--- config.mk ---
export PLATFORM = asap7
export DESIGN_NAME = sigmoid_sched
export DESIGN_NICKNAME = d
export VERILOG_FILES = /design/src/rtl/sigmoid_sched_pkg.sv /design/src/rtl/sigmoid_sched_rr_arbiter.sv /design/src/rtl/sigmoid_sched.sv
export SDC_FILE = /design/constraint.sdc
export NUM_CORES = 1
export LEC_CHECK = 0
export ABC_CLOCK_PERIOD_IN_PS = 970
export BUFFER_PORTS_ARGS = -buffer_cell BUFx2_ASAP7_75t_R
export CORE_MARGIN = 1.5
export CORE_UTILIZATION = 44
export CORNER = WC
export DETAILED_ROUTE_END_ITERATION = 8
export HOLD_SLACK_MARGIN = 6.0
export PLACE_DENSITY_LB_ADDON = 0.25
export SYNTH_ARGS = -nofsm -noshare
export SYNTH_HDL_FRONTEND = slang
export SYNTH_HIERARCHICAL = 1
export SYNTH_MINIMUM_KEEP_SIZE = 0
export SYNTH_SLANG_ARGS = --single-unit
--- constraint.sdc ---
# times in ps, capacitances in fF
create_clock -name clk -period 970 [get_ports clk]
set_clock_uncertainty 5 [all_clocks]
set_input_delay 97 -clock clk [delete_from_list [all_inputs] [get_ports clk]]
set_output_delay 97 -clock clk [all_outputs]
set_load 1 [all_outputs]
--- src/rtl/sigmoid_sched_pkg.sv ---
// Shared definitions for the sigmoid scheduler and the sigmoid unit it feeds.
package sigmoid_sched_pkg;

  // Default datapath widths, common with the sigmoid unit.
  localparam int IBIT_DEF = 32;
  localparam int OBIT_DEF = 11;
  localparam int FBIT_DEF = 10;

  // Smallest watchdog that still outlasts a healthy sigmoid computation.
  localparam int MIN_TIMEOUT = FBIT_DEF + 7;

  // Scheduler states.
  typedef enum logic [2:0] {
    S_IDLE   = 3'd0,
    S_LAUNCH = 3'd1,
    S_GAP    = 3'd2,
    S_WAIT   = 3'd3,
    S_RESP   = 3'd4
  } state_t;

endpackage

--- src/rtl/sigmoid_sched_rr_arbiter.sv ---
// Combinational round-robin search: first requester at or after ptr, wrapping.
module rr_arbiter
  import sigmoid_sched_pkg::*;
#(
  parameter int NREQ = 4,
  parameter int IDW  = 2
) (
  input  logic [NREQ-1:0] req,
  input  logic [IDW-1:0]  ptr,
  output logic [IDW-1:0]  gnt,
  output logic            any_req
);

  logic [IDW:0] idx;

  // Scan from the farthest offset down so the nearest requester wins.
  always_comb begin
    gnt     = '0;
    any_req = 1'b0;
    idx     = '0;
    for (int k = NREQ - 1; k >= 0; k--) begin
      idx = {1'b0, ptr} + (IDW + 1)'(k);
      if (idx >= (IDW + 1)'(NREQ)) begin
        idx = idx - (IDW + 1)'(NREQ);
      end
      if (req[idx[IDW-1:0]]) begin
        gnt     = idx[IDW-1:0];
        any_req = 1'b1;
      end
    end
  end

endmodule

--- src/rtl/sigmoid_sched.sv ---
// Round-robin scheduler sharing one sigmoid unit among NREQ requesters,
// with a watchdog that returns an error result if the unit never answers.
module sigmoid_sched
  import sigmoid_sched_pkg::*;
#(
  parameter int NREQ    = 4,
  parameter int IDW     = 2,
  parameter int IBIT    = IBIT_DEF,
  parameter int OBIT    = OBIT_DEF,
  parameter int TIMEOUT = 64
) (
  input  logic                   clk,
  input  logic                   rst_n,
  input  logic [NREQ-1:0]        req,
  input  logic [NREQ*IBIT-1:0]   req_data,
  output logic [NREQ-1:0]        ack,
  output logic                   res_valid,
  output logic [IDW-1:0]         res_id,
  output logic signed [OBIT-1:0] res_data,
  output logic                   res_err,
  output logic                   busy,
  output logic                   sig_dv_in,
  output logic signed [IBIT-1:0] sig_in,
  input  logic                   sig_dv_out,
  input  logic signed [OBIT-1:0] sig_out
);

  localparam int TW = (TIMEOUT > 1) ? $clog2(TIMEOUT) : 1;

  state_t                 state;
  logic [IDW-1:0]         rr_ptr;
  logic [IDW-1:0]         cur_id;
  logic [TW-1:0]          timer;
  logic [IDW-1:0]         gnt;
  logic                   any_req;
  logic signed [IBIT-1:0] sel_data;
  logic [IDW-1:0]         next_ptr;

  rr_arbiter #(
    .NREQ (NREQ),
    .IDW  (IDW)
  ) u_arb (
    .req     (req),
    .ptr     (rr_ptr),
    .gnt     (gnt),
    .any_req (any_req)
  );

  // Operand of the granted requester and the pointer just past it.
  always_comb begin
    sel_data = req_data[IBIT-1:0];
    for (int i = 0; i < NREQ; i++) begin
      if (gnt == IDW'(i)) begin
        sel_data = req_data[i*IBIT +: IBIT];
      end
    end
    next_ptr = (gnt == IDW'(NREQ - 1)) ? '0 : gnt + IDW'(1);
  end

  // Scheduler FSM; every output is registered on entry to the state it marks.
  always_ff @(posedge clk or negedge rst_n) begin
    if (!rst_n) begin
      state     <= S_IDLE;
      rr_ptr    <= '0;
      cur_id    <= '0;
      timer     <= '0;
      ack       <= '0;
      res_valid <= 1'b0;
      res_id    <= '0;
      res_data  <= '0;
      res_err   <= 1'b0;
      busy      <= 1'b0;
      sig_dv_in <= 1'b0;
      sig_in    <= '0;
    end else begin
      ack       <= '0;
      res_valid <= 1'b0;
      sig_dv_in <= 1'b0;
      case (state)
        S_IDLE: begin
          if (any_req) begin
            ack[gnt]  <= 1'b1;
            sig_in    <= sel_data;
            cur_id    <= gnt;
            rr_ptr    <= next_ptr;
            sig_dv_in <= 1'b1;
            busy      <= 1'b1;
            state     <= S_LAUNCH;
          end
        end
        S_LAUNCH: begin
          timer <= '0;
          state <= S_GAP;
        end
        // Forces a low cycle on the strobe before any later rising edge.
        S_GAP: begin
          state <= S_WAIT;
        end
        // sig_in stays put: the unit re-reads the operand sign at the end.
        S_WAIT: begin
          timer <= timer + TW'(1);
          if (sig_dv_out) begin
            res_data  <= sig_out;
            res_err   <= 1'b0;
            res_id    <= cur_id;
            res_valid <= 1'b1;
            state     <= S_RESP;
          end else if (timer == TW'(TIMEOUT - 1)) begin
            res_data  <= '0;
            res_err   <= 1'b1;
            res_id    <= cur_id;
            res_valid <= 1'b1;
            state     <= S_RESP;
          end
        end
        S_RESP: begin
          busy  <= 1'b0;
          state <= S_IDLE;
        end
        default: begin
          busy  <= 1'b0;
          state <= S_IDLE;
        end
      endcase
    end
  end

endmodule

## Word level (Yosys, flattened, before mapping)

Index checks and enable logic that the tools add are counted.

| cells by class | value |
|---|---|
| $add $sub $neg | 9 |
| multipliers | 0 |
| div/mod/pow operators | 0 |
| $lt $le $gt $ge | 10 |
| equality and inequality tests | 9 |
| shift operators | 0 |
| muxes and demuxes | 46 |
| bitwise operators | 1 |
| reduce and logical (&&, ||, !) cells | 9 |

Operator list:

| operator | number |
|---|---|
| $mux 32 | 3 |
| $mux 11 | 2 |
| $mux 2 | 11 |
| $mux 1 | 17 |
| $lt 2x3->1 const B | 5 |
| $pmux 3 s4 | 1 |
| $pmux 6 s2 | 1 |
| $ge 3x3->1 const B | 3 |
| $mux 3 | 3 |
| $bmux 1 s2 | 4 |
| $mux 4 | 2 |
| $reduce_and 2->1 | 4 |
| $sub 2x1->2 const B | 4 |
| $add 2x2->3 const B | 2 |
| $add 6x1->6 const B | 1 |
| $eq 3x2->1 const B | 2 |
| $eq 6x6->1 const B | 1 |
| $eq 2x2->1 const B | 2 |
| $reduce_bool 2->1 | 2 |
| $add 2x1->3 const B | 1 |
| $eq 3x1->1 const B | 1 |
| $ge 2x3->1 const B | 1 |
| $logic_not 3->1 | 1 |
| $ne 3x3->1 const B | 1 |
| other kinds (9) | 9 |

| storage, ports and cells | value |
|---|---|
| register bits | 66 |
| bits in latches | 0 |
| memory bits (writable) | 0 |
| memory bits (read-only) | 0 |
| logic and storage cells | 96 |
| memories | 0 |

## Longest topological paths before layout

Gate-level depths: netlist of the first run.

| logic depth | value |
|---|---|
| depth in word-level cells | 15 |
| mapped depth | 10 |

## Cells and area by module

The synthesis of the first run kept the hierarchy.

Modules (own cells, without submodules):

| module | times used | cells an instance | area an instance (um^2) | seq. area each (um^2) |
|---|---|---|---|---|
| sigmoid_sched | 1 | 402 | 55.273 | 25.019 |
| rr_arbiter | 1 | 15 | 1.429 | 0.000 |

## Worst setup path before layout of the first run

OpenSTA, ideal clock, no wires.

| path | value |
|---|---|
| path type | register to register |
| from | reg rr_ptr[1] |
| to | reg sig_in[31] |
| setup time | 34.7 ps |
| arrival time | 474.6 ps |
| slack | 455.7 ps |
| cell stages (with the launch flop) | 11 |
| path buffers | 3 |
| period minus slack after synthesis | 514.3 ps |
| cell sequence | DFFASRHQNx1 INVx1 NAND2x1 AO21x1 OA211x2 BUFx6f BUFx2 NAND2x1 BUFx2 OA222x2 AO21x1 |

| between the ends | value |
|---|---|
| longest elaborated chain between the ends | 13 |

Ends and longest elaborated chain:

| item | line | source |
|---|---|---|
| start: declaration | sigmoid_sched.sv:31 | `logic [IDW-1:0] rr_ptr;` |
| start signal: assignment | sigmoid_sched.sv:85 | `rr_ptr <= next_ptr;` |
| $add 2x2->3 | sigmoid_sched_rr_arbiter.sv:22 | `idx = {1'b0, ptr} + (IDW + 1)'(k);` |
| $ge 3x3->1 or $sub 2x1->2 (tied branches) | sigmoid_sched_rr_arbiter.sv:23, sigmoid_sched_rr_arbiter.sv:24 |  |
| $mux 2 | sigmoid_sched_rr_arbiter.sv:23 | `if (idx >= (IDW + 1)'(NREQ)) begin` |
| $bmux 1 s2 | sigmoid_sched_rr_arbiter.sv:26 | `if (req[idx[IDW-1:0]]) begin` |
| $mux 1 (not written as such) | sigmoid_sched_rr_arbiter.sv:26 |  |
| $mux 2 (3 in series) | sigmoid_sched_rr_arbiter.sv:26 |  |
| $mux 2 * | sigmoid_sched_rr_arbiter.sv:26 |  |
| via gnt[0] | sigmoid_sched.sv:34 | `logic [IDW-1:0] gnt;` |
| $eq 2x1->1 | sigmoid_sched.sv:53 | `if (gnt == IDW'(i)) begin` |
| $mux 32 (2 in series) | sigmoid_sched.sv:53 |  |
| $mux 32 * | sigmoid_sched.sv:53 |  |
| end signal: assignment | sigmoid_sched.sv:83 | `sig_in <= sel_data;` |
| end: declaration | sigmoid_sched.sv:23 | `output logic signed [IBIT-1:0] sig_in,` |

Mark *: on every way through the listed nets, which the timed path passes. The rest lies on a longest branch. The select of a mux whose other input is x is not followed.
A chain may end at the register's enable or synchronous reset.

## Final worst setup path of the first run

| path | value |
|---|---|
| from | reg rr_ptr[1] |
| to | reg sig_in[22] |

Same word-level chain as after synthesis.

==> flow_summary.toml, run 1 <==
[status]
status = "completed"

[placement]
post-place-ws_ps = 238.1
port_buffers = 198
hpwl_mm = 1.170
gp_congestion = 0.5450

[timing]
finalSetupTns_ps = 0
hold_viol_final = 0
finalMaxSlewViolations = 0
worst_slack_ps = 233.2
rsz0062_at_grt = "no"
fin_crit_sh_pct = 75.95
finalSetupViolCount = 0
period_minus_slack_ps = 736.8
max_slew_margin_pct = 26.11
whs_ps = 19.02
worst_pin_slew_ps = 236.5
clock.fmax_mhz = 1357

[worst_setup_path]
reg2reg_from = "rr_ptr[1]$_DFFE_PN0P_"
cp_max_fo = 38
rr_worst_depth = 8
regToRegSetupSlack_ps = 233
crit_type = "reg2reg"
end_kind = "flip-flop"
required_ps = 1026
crit_path_start_kind = "flip-flop"
cp_data_arrival_time_ps = 793
r2r_end = "sig_in[22]$_DFFE_PN0P_"

[floorplanning]
die_x_um = 14.35
core-area_um2 = 124.9
num_io_pins = 199
die-area_um2 = 206.0
start_util_pct = 45.38
row_count = 41
die_h_um = 14.35

[min_path]
hp-class = "in2async"

[power_and_ir_drop]
power.total_mw = 0.3625
total_leakage_power_nw = 694.6
seqPwrFrac_pct = 34.1
peakVddDrop_v = 0.003543
p_sw_mw = 0.1325
power_switching_share_pct = 36.54
power_frac_comb_pct = 53.5
power_density_mw_per_mm2 = 4848
p_int_mw = 0.2294
p_clk_share_pct = 12.4

[cells_and_area]
nets = 797
mostFrequentLayoutCell = "BUFx2"
syn_to_final_growth_pct = 31.88
drive_above_1_share_pct = 47.02
final_cell_mix = "BUFx2, AO21x1, INVx1, DFFASRHQNx1, TIEHIx1"
num-fill-cells = 735
seqCellArea_um2 = 25.02
diodes = 0
multi_input_area_um2 = 25.05

[clock_tree]
numClockSinks = 66
clk_latency_ps = 88
numCtsBuffers = 9
post-cts-setup-buffers = 0
cts_resized = 0
cts_hold_buf = 0
clk_path_buf_depth = 2
path_clk_slew_ps = 32
cts_max_level = 3
cts_tree = "done"
cts-root-buf = "BUFx4"

[detailed_routing]
routedWlPerCell_um = 1.981
antenna_left = 0
vias = 4782
drt-m2-wl_um = 484
drtPass1Iterations = 4
top_layer = "M5"
wl_m4_um = 205
drc = 0
totalWireLength_mm = 1.460
viasPerCell = 6.488
drt-initial-drc-count = 89
m3_length_um = 667

[synth]
syn_area_per_cell_um2 = 0.1360
synth_cells = 417
synth_warnings = 33
synth_seq_area_share_pct = 44.12
synth_area_um2 = 56.70
ys_ff_latch = 66
synth_area_leaders = "DFFASRHQNx1, AO21x1, AND2x2"
synth.top_cell.area_share_pct = 44.12
yosysTopAreaCell = "DFFASRHQNx1"
synthDistinctLibCells = 32

[grt]
grt-ovfl-total = 0
grt_max_degree = 68
grt_pass1_vias = 4630
grtUsageTotal_pct = 8.512
grt_pass1_wl_mm = 2.290

[run]
maxCapViolations = 0
-- registers in the layout (all words and copies together), names as in the netlist --
| register | cells |
|---|---|
| busy | 1 |
| res_data | 11 |
| res_valid | 1 |
| res_err | 1 |
| timer | 6 |
| ack | 4 |
| cur_id | 2 |
| state | 3 |
| res_id | 2 |
| sig_dv_in | 1 |
| rr_ptr | 2 |
| sig_in | 32 |
-- through the flow --
step | instances | instance area [um^2] | utilization, %
3_3_place_gp | 722 | 73.08 | 58.49
6_report | 737 | 74.78 | 59.86
3_5_place_dp | 722 | 73.08 | 58.49
4_1_cts | 737 | 74.78 | 59.86
2_1_floorplan | 482 | 59.54 | -
5_1_grt | 737 | 74.78 | 59.86
-- area by class of cell --
class / count / share of cell area (%)
inverter: 69 / 4.094
clock inverter: 1 / 0.1170
tie: 66 / 3.860
sequential: 66 / 33.46
multi-input combinational: 239 / 33.50
clock buffer: 14 / 2.164
tap: 82 / 3.198
timing repair buffer: 200 / 19.61
-- worst max-delay path: stages (launching register included) --
cell and delay (ps):
DFFASRHQNx1 83, INVx1 38, AO21x1 45, AOI21x1 18, OA22x2 105, INVx2 130, NAND2x1 143, OA222x2 83
AO21x1 30
-- worst max path at each step --
stage | start | end | slack [ps] | cells after the start
after floorplan | rr_ptr[1]$_DFFE_PN0P_ | sig_in[31]$_DFFE_PN0P_ | 456 | 10
after global placement | req[1] | sig_in[22]$_DFFE_PN0P_ | 250 | 8
after detailed placement | req[1] | sig_in[22]$_DFFE_PN0P_ | 238 | 8
after CTS | rr_ptr[1]$_DFFE_PN0P_ | sig_in[22]$_DFFE_PN0P_ | 247 | 8
after global routing | rr_ptr[1]$_DFFE_PN0P_ | sig_in[22]$_DFFE_PN0P_ | 193 | 8
final | rr_ptr[1]$_DFFE_PN0P_ | sig_in[22]$_DFFE_PN0P_ | 233 | 8
-- metal layers --
metal	global-route usage [%]	vias to the layer above
M1	-	1831
M2	15.99	2493
M3	16.08	347
M4	5.699	111
M5	4.444	0
M6	0	0
M7	0	-
-- logic make-up after synthesis --
family	share of synthesized area [%]
compound gates	28.52
xor+xnor	0.2828
buf+inv	11.62
flops	44.12
other cells	0.07714
simple gates	15.38
-- power by group through the flow --
stage / clock network (mW) / registers (mW) / logic (mW)
3_3_place_gp: 0 / 0.124 / 0.193
5_1_grt: 0.0475 / 0.126 / 0.205
2_1_floorplan: 0 / 0.121 / 0.166
4_1_cts: 0.0453 / 0.124 / 0.195
6_report: 0.0448 / 0.124 / 0.194
3_5_place_dp: 0 / 0.125 / 0.195
-- synthesized netlist by cell type --
master and n:
AO21x1 70, INVx1 67, DFFASRHQNx1 66, AND2x2 36, NOR2x1 36, BUFx2 27, OA222x2 17, AO222x2 15
BUFx3 12, AO32x1 11, OA21x2 11, OAI21x1 7, AND3x1 6, AOI21x1 5, NAND2x1 5, OR3x1 5
OA211x2 3, INVx2 2, OR2x2 2, OR4x1 2, AND5x1 1, AOI22x1 1, BUFx12f 1, BUFx4f 1
BUFx6f 1, OA22x2 1, OR2x6 1, OR3x2 1, OR4x2 1, OR5x2 1, TIEHIx1 1, XNOR2x2 1
Note: power is estimated with default switching activity, not from simulation.
==> run 2: changes to the inputs <==
ABC_CLOCK_PERIOD_IN_PS = 680   (was 970)
clock period = 680 ps   (was 970 ps; I/O delays follow)
==> run 2 against run 1 <==
Clock power up 42%. Worst setup slack worse by 140 ps. Core utilization up 0.92 points. Global-route usage up 0.052 points. Non-clock buffer count up 16. Largest power group unchanged.
==> flow_summary.toml, run 2 (synthesized netlist as in run 1, its figures left out) <==
[floorplanning]
num_io_pins = 199
core-area_um2 = 124.9
die_h_um = 14.35
row_count = 41
start_util_pct = 45.38
die_x_um = 14.35
die-area_um2 = 206.0

[detailed_routing]
drtPass1Iterations = 4
m3_length_um = 652
viasPerCell = 6.446
totalWireLength_mm = 1.481
drc = 0
antenna_left = 0
routedWlPerCell_um = 1.964
wl_m4_um = 235
drt-initial-drc-count = 119
drt-m2-wl_um = 473
vias = 4860
top_layer = "M5"

[grt]
grt_max_degree = 48
grtUsageTotal_pct = 8.564
grt_pass1_wl_mm = 2.296
grt_pass1_vias = 4675
grt-ovfl-total = 0

[clock_tree]
numCtsBuffers = 9
cts_tree = "done"
clk_latency_ps = 89
cts_max_level = 3
numClockSinks = 66
path_clk_slew_ps = 32
clk_path_buf_depth = 2
cts-root-buf = "BUFx4"

[worst_setup_path]
required_ps = 735
max_stage_delay_ps = 123
cp_max_fo = 25
cp_data_arrival_time_ps = 638
crit_path_start_kind = "flip-flop"
crit_type = "reg2reg"
critPathSlowestCell = "NAND2x1"
worst-path-buf-inv = 1
crit_chain = "INVx1, NAND2x1, AO21x1, OA211x2, NAND2x1, OA222x2, AO21x1"
path_delay_family = "compound AO/OA/AOI/OAI gates"
end_kind = "flip-flop"

[cells_and_area]
multi_input_area_um2 = 25.05
nets = 813
num-fill-cells = 679
final_cell_mix = "BUFx2, AO21x1, INVx1, DFFASRHQNx1, TIEHIx1"
seqCellArea_um2 = 25.02
reg_top3 = "sig_in (32), res_data (11), timer (6)"
drive_above_1_share_pct = 48.36
diodes = 0
final_cells = 754
utilization_pct = 60.78
syn_to_final_growth_pct = 33.92
largest_register = "sig_in"
mostFrequentLayoutCell = "BUFx2"
design_area_um2 = 75.93
largest_register_ffs = 32

[placement]
placed_cell_area_um2 = 73.31
placed_cells = 726
hpwl_mm = 1.194
port_buffers = 198
gp_congestion = 0.5546

[timing]
finalMaxSlewViolations = 0
clock.fmax_mhz = 1714
whs_ps = 9.716
period_minus_slack_ps = 583.3
rsz0062_at_grt = "no"
worst_pin_slew_ps = 225.8
max_slew_margin_pct = 29.45
finalSetupTns_ps = 0
fin_crit_sh_pct = 85.78
finalSetupViolCount = 0
hold_viol_final = 0

[status]
status = "completed"

[power_and_ir_drop]
power_density_mw_per_mm2 = 6827
peakVddDrop_v = 0.003459
total_leakage_power_nw = 708.3

[run]
maxCapViolations = 0

[min_path]
hp-class = "in2reg"
[run 2: cell types whose count changed in the layout (fill, tap and decap cells not counted), sizes merged]
cell / delta
BUF: +17
[run 2: report_power, final]
part           total (mW)  switching, mW  internal, mW
logic               0.278          0.130         0.148
clock network      0.0637         0.0297        0.0340
registers           0.177         0.0304         0.146
total               0.518          0.190         0.328
[run 2: worst reg2reg max path, stage delays in order (launching register included)]
cell and delay, ps:
DFFASRHQNx1 90, INVx1 48, NAND2x1 24, AO21x1 32
OA211x2 105, NAND2x1 128, OA222x2 92, AO21x1 31
[run 2: final timing paths]
check / startpoint / endpoint / slack (ps) / depth (start not counted)
max: rr_ptr[1]$_DFFE_PN0P_ / sig_in[7]$_DFFE_PN0P_ / 97 / 7
min: sig_dv_out / res_err$_DFFE_PN0P_ / 10 / 2
max reg2reg: rr_ptr[1]$_DFFE_PN0P_ / sig_in[7]$_DFFE_PN0P_ / 97 / 7
min reg2reg: cur_id[0]$_DFFE_PN0P_ / res_id[0]$_DFFE_PN0P_ / 80 / 1
max in group asynchronous: rst_n / sig_in[2]$_DFFE_PN0P_ / 464 / 3
min in group asynchronous: rst_n / res_data[7]$_DFFE_PN0P_ / 26 / 2
[run 2: repair_timing]
| item | in CTS | in global routing |
|---|---|---|
| hold endpoints to repair | 10 | 7 |
| setup buffers | 0 | 0 |
| endpoints found under the setup margin | 0 | 0 |
| gates resized for setup | 0 | 0 |
| hold buffers | 10 | 2 |
[run 2: per-layer routing]
| layer | GRT usage (%) | vias up |
|---|---|---|
| M1 | - | 1864 |
| M2 | 15.77 | 2487 |
| M3 | 15.85 | 382 |
| M4 | 6.399 | 127 |
| M5 | 4.601 | 0 |
| M6 | 0 | 0 |
| M7 | 0 | - |
[run 2: cell type report]
class | instances | area share (%)
tap | 82 | 3.149
timing repair buffer | 216 | 20.78
clock buffer | 15 | 2.189
clock inverter | 1 | 0.1152
sequential | 66 | 32.95
multi-input combinational | 239 | 32.99
tie | 66 | 3.802
inverter | 69 | 4.032
[run 2: per-stage QoR]
step | worst slack, ps | total power [mW]
global placement | 118.1 | 0.4524
detailed placement | 106.8 | 0.4574
CTS | 103.7 | 0.5215
finish | 96.70 | 0.5184
floorplan | 165.7 | 0.4083
global route | 76.24 | 0.5403
==> run 3: changes to the inputs <==
ABC_CLOCK_PERIOD_IN_PS = 736   (was 680)
CORE_UTILIZATION = 53   (was 44)
PLACE_DENSITY = 0.94   (was unset)
PLACE_DENSITY_LB_ADDON = unset   (was 0.25)
clock period = 736 ps   (was 680 ps; I/O delays follow)
==> run 3 against run 2 <==
Sequential power decreased by 8%. Core utilization increased by 12 points. Worst setup slack improved by 57 ps. Global-route usage increased by 1.6 points. Clock power decreased by 18%. Critical path type unchanged. Largest cell class unchanged.
==> flow_summary.toml, run 3 (synthesized netlist as in run 1, its figures left out) <==
[detailed_routing]
vias = 4831
drt-initial-drc-count = 170
m3_length_um = 643
wl_m4_um = 258
totalWireLength_mm = 1.491
drt-m2-wl_um = 460
antenna_left = 0
drtPass1Iterations = 4
routedWlPerCell_um = 1.999
drc = 0
viasPerCell = 6.476

[power_and_ir_drop]
total_leakage_power_nw = 703.9
power_density_mw_per_mm2 = 6268
peakVddDrop_v = 0.003167
power.total_mw = 0.4730

[grt]
grt_pass1_vias = 4748
grt-ovfl-total = 0
grtUsageTotal_pct = 10.15
grt_max_degree = 41
grt_pass1_wl_mm = 2.341

[clock_tree]
clk_path_buf_depth = 2
numCtsBuffers = 9
cts-root-buf = "BUFx2"
cts_resized = 0
cts_max_level = 3
path_clk_slew_ps = 55
clk_latency_ps = 96
post-cts-setup-buffers = 0
cts_tree = "done"
numClockSinks = 66

[status]
status = "completed"

[worst_setup_path]
required_ps = 798
reg2reg_from = "rr_ptr[1]$_DFFE_PN0P_"
crit_type = "reg2reg"
crit_chain = "INVx1, AO21x1, AOI21x1, OA22x2, INVx2, NAND2x1, OA222x2, AO21x1"
critPathSlowestCell = "NAND2x1"
max_stage_delay_ps = 105
crit_path_frequent_cell = "AO21x1"
crit_path_start_kind = "flip-flop"
cp_data_arrival_time_ps = 644
crit_path_start = "rr_ptr[1]$_DFFE_PN0P_"
end_kind = "flip-flop"
cp_max_fo = 22

[timing]
max_slew_margin_pct = 15.82
fin_crit_sh_pct = 79.13
finalSetupTns_ps = 0
finalMaxSlewViolations = 0
worst_pin_slew_ps = 269.4
finalSetupViolCount = 0
hold_viol_final = 0
rsz0062_at_grt = "no"
clock.fmax_mhz = 1717
period_minus_slack_ps = 582.4

[cells_and_area]
diodes = 0
drive_above_1_share_pct = 48.36
nets = 813
final_cell_mix = "BUFx2, AO21x1, INVx1, DFFASRHQNx1, TIEHIx1"
final_cells = 746
reg_top3 = "sig_in (32), res_data (11), timer (6)"
largest_register_ffs = 32
largest_register = "sig_in"
mostFrequentLayoutCell = "BUFx2"
syn_to_final_growth_pct = 33.09

[placement]
port_buffers = 198
hpwl_mm = 1.231
placed_cells = 717
gp_congestion = 0.5661

[floorplanning]
start_util_pct = 55.03
die_h_um = 13.34
core-area_um2 = 103.0
row_count = 37
die-area_um2 = 178.0
num_io_pins = 199
die_x_um = 13.34

[min_path]
hp-class = "in2async"

[run]
maxCapViolations = 0
run 3: worst paths after layout:
kind / to / depth (start not counted) / slack [ps]
max in group asynchronous: sig_in[19]$_DFFE_PN0P_ / 3 / 515
min reg2reg: res_id[1]$_DFFE_PN0P_ / 1 / 78
min: res_data[10]$_DFFE_PN0P_ / 2 / 9
min in group clk: res_data[2]$_DFFE_PN0P_ / 3 / 24
max: sig_in[15]$_DFFE_PN0P_ / 8 / 154
max reg2reg: sig_in[15]$_DFFE_PN0P_ / 8 / 154
run 3: routing by layer:
layer,GRT usage (%),up-vias,part of all wire (%)
M1,-,1864,-
M2,19.61,2459,31
M3,18.25,410,43
M4,7.298,98,17
M5,5.469,0,8.7
M6,0,0,0
M7,0,-,0
run 3: worst max-delay path, delay by kind of cell (launching register included):
kind	cells	cell delay, ps
flops	1	91
compound gates	5	242
buf+inv	2	107
simple gates	1	105
run 3: layout make-up:
cell class / count / area, um^2
clock buffer: 11 / 1.064
multi-input combinational: 239 / 25.05
tap: 74 / 2.158
sequential: 66 / 25.02
inverter: 69 / 3.062
fill: 514 / 27.57
tie: 66 / 2.887
timing repair buffer: 216 / 15.80
clock inverter: 5 / 0.4228
run 3: through the flow:
step                cell area [um^2]  utilization [%]  hold slack (ps)  setup WS, ps
CTS                            75.47            73.24            11.95         153.5
global route                   75.47            73.24            6.392         122.6
finish                         75.47            73.24            8.552         153.6
floorplan                      59.54                -            40.35         221.7
detailed placement             73.03            70.88            83.34         166.2
global placement               73.03            70.88            80.46         176.5
run 3: timing repair:
action                                  CTS  global route
hold buffers                             13             0
endpoints found under the setup margin    0             0
hold endpoints to repair                 50             0
run 3: power by group:
group	switching [mW]	total, mW	internal [mW]	leakage, nW
Combinational	0.121	0.258	0.137	530
Clock	0.0307	0.0520	0.0213	23.7
Sequential	0.0279	0.163	0.135	150
Total	0.179	0.473	0.293	704
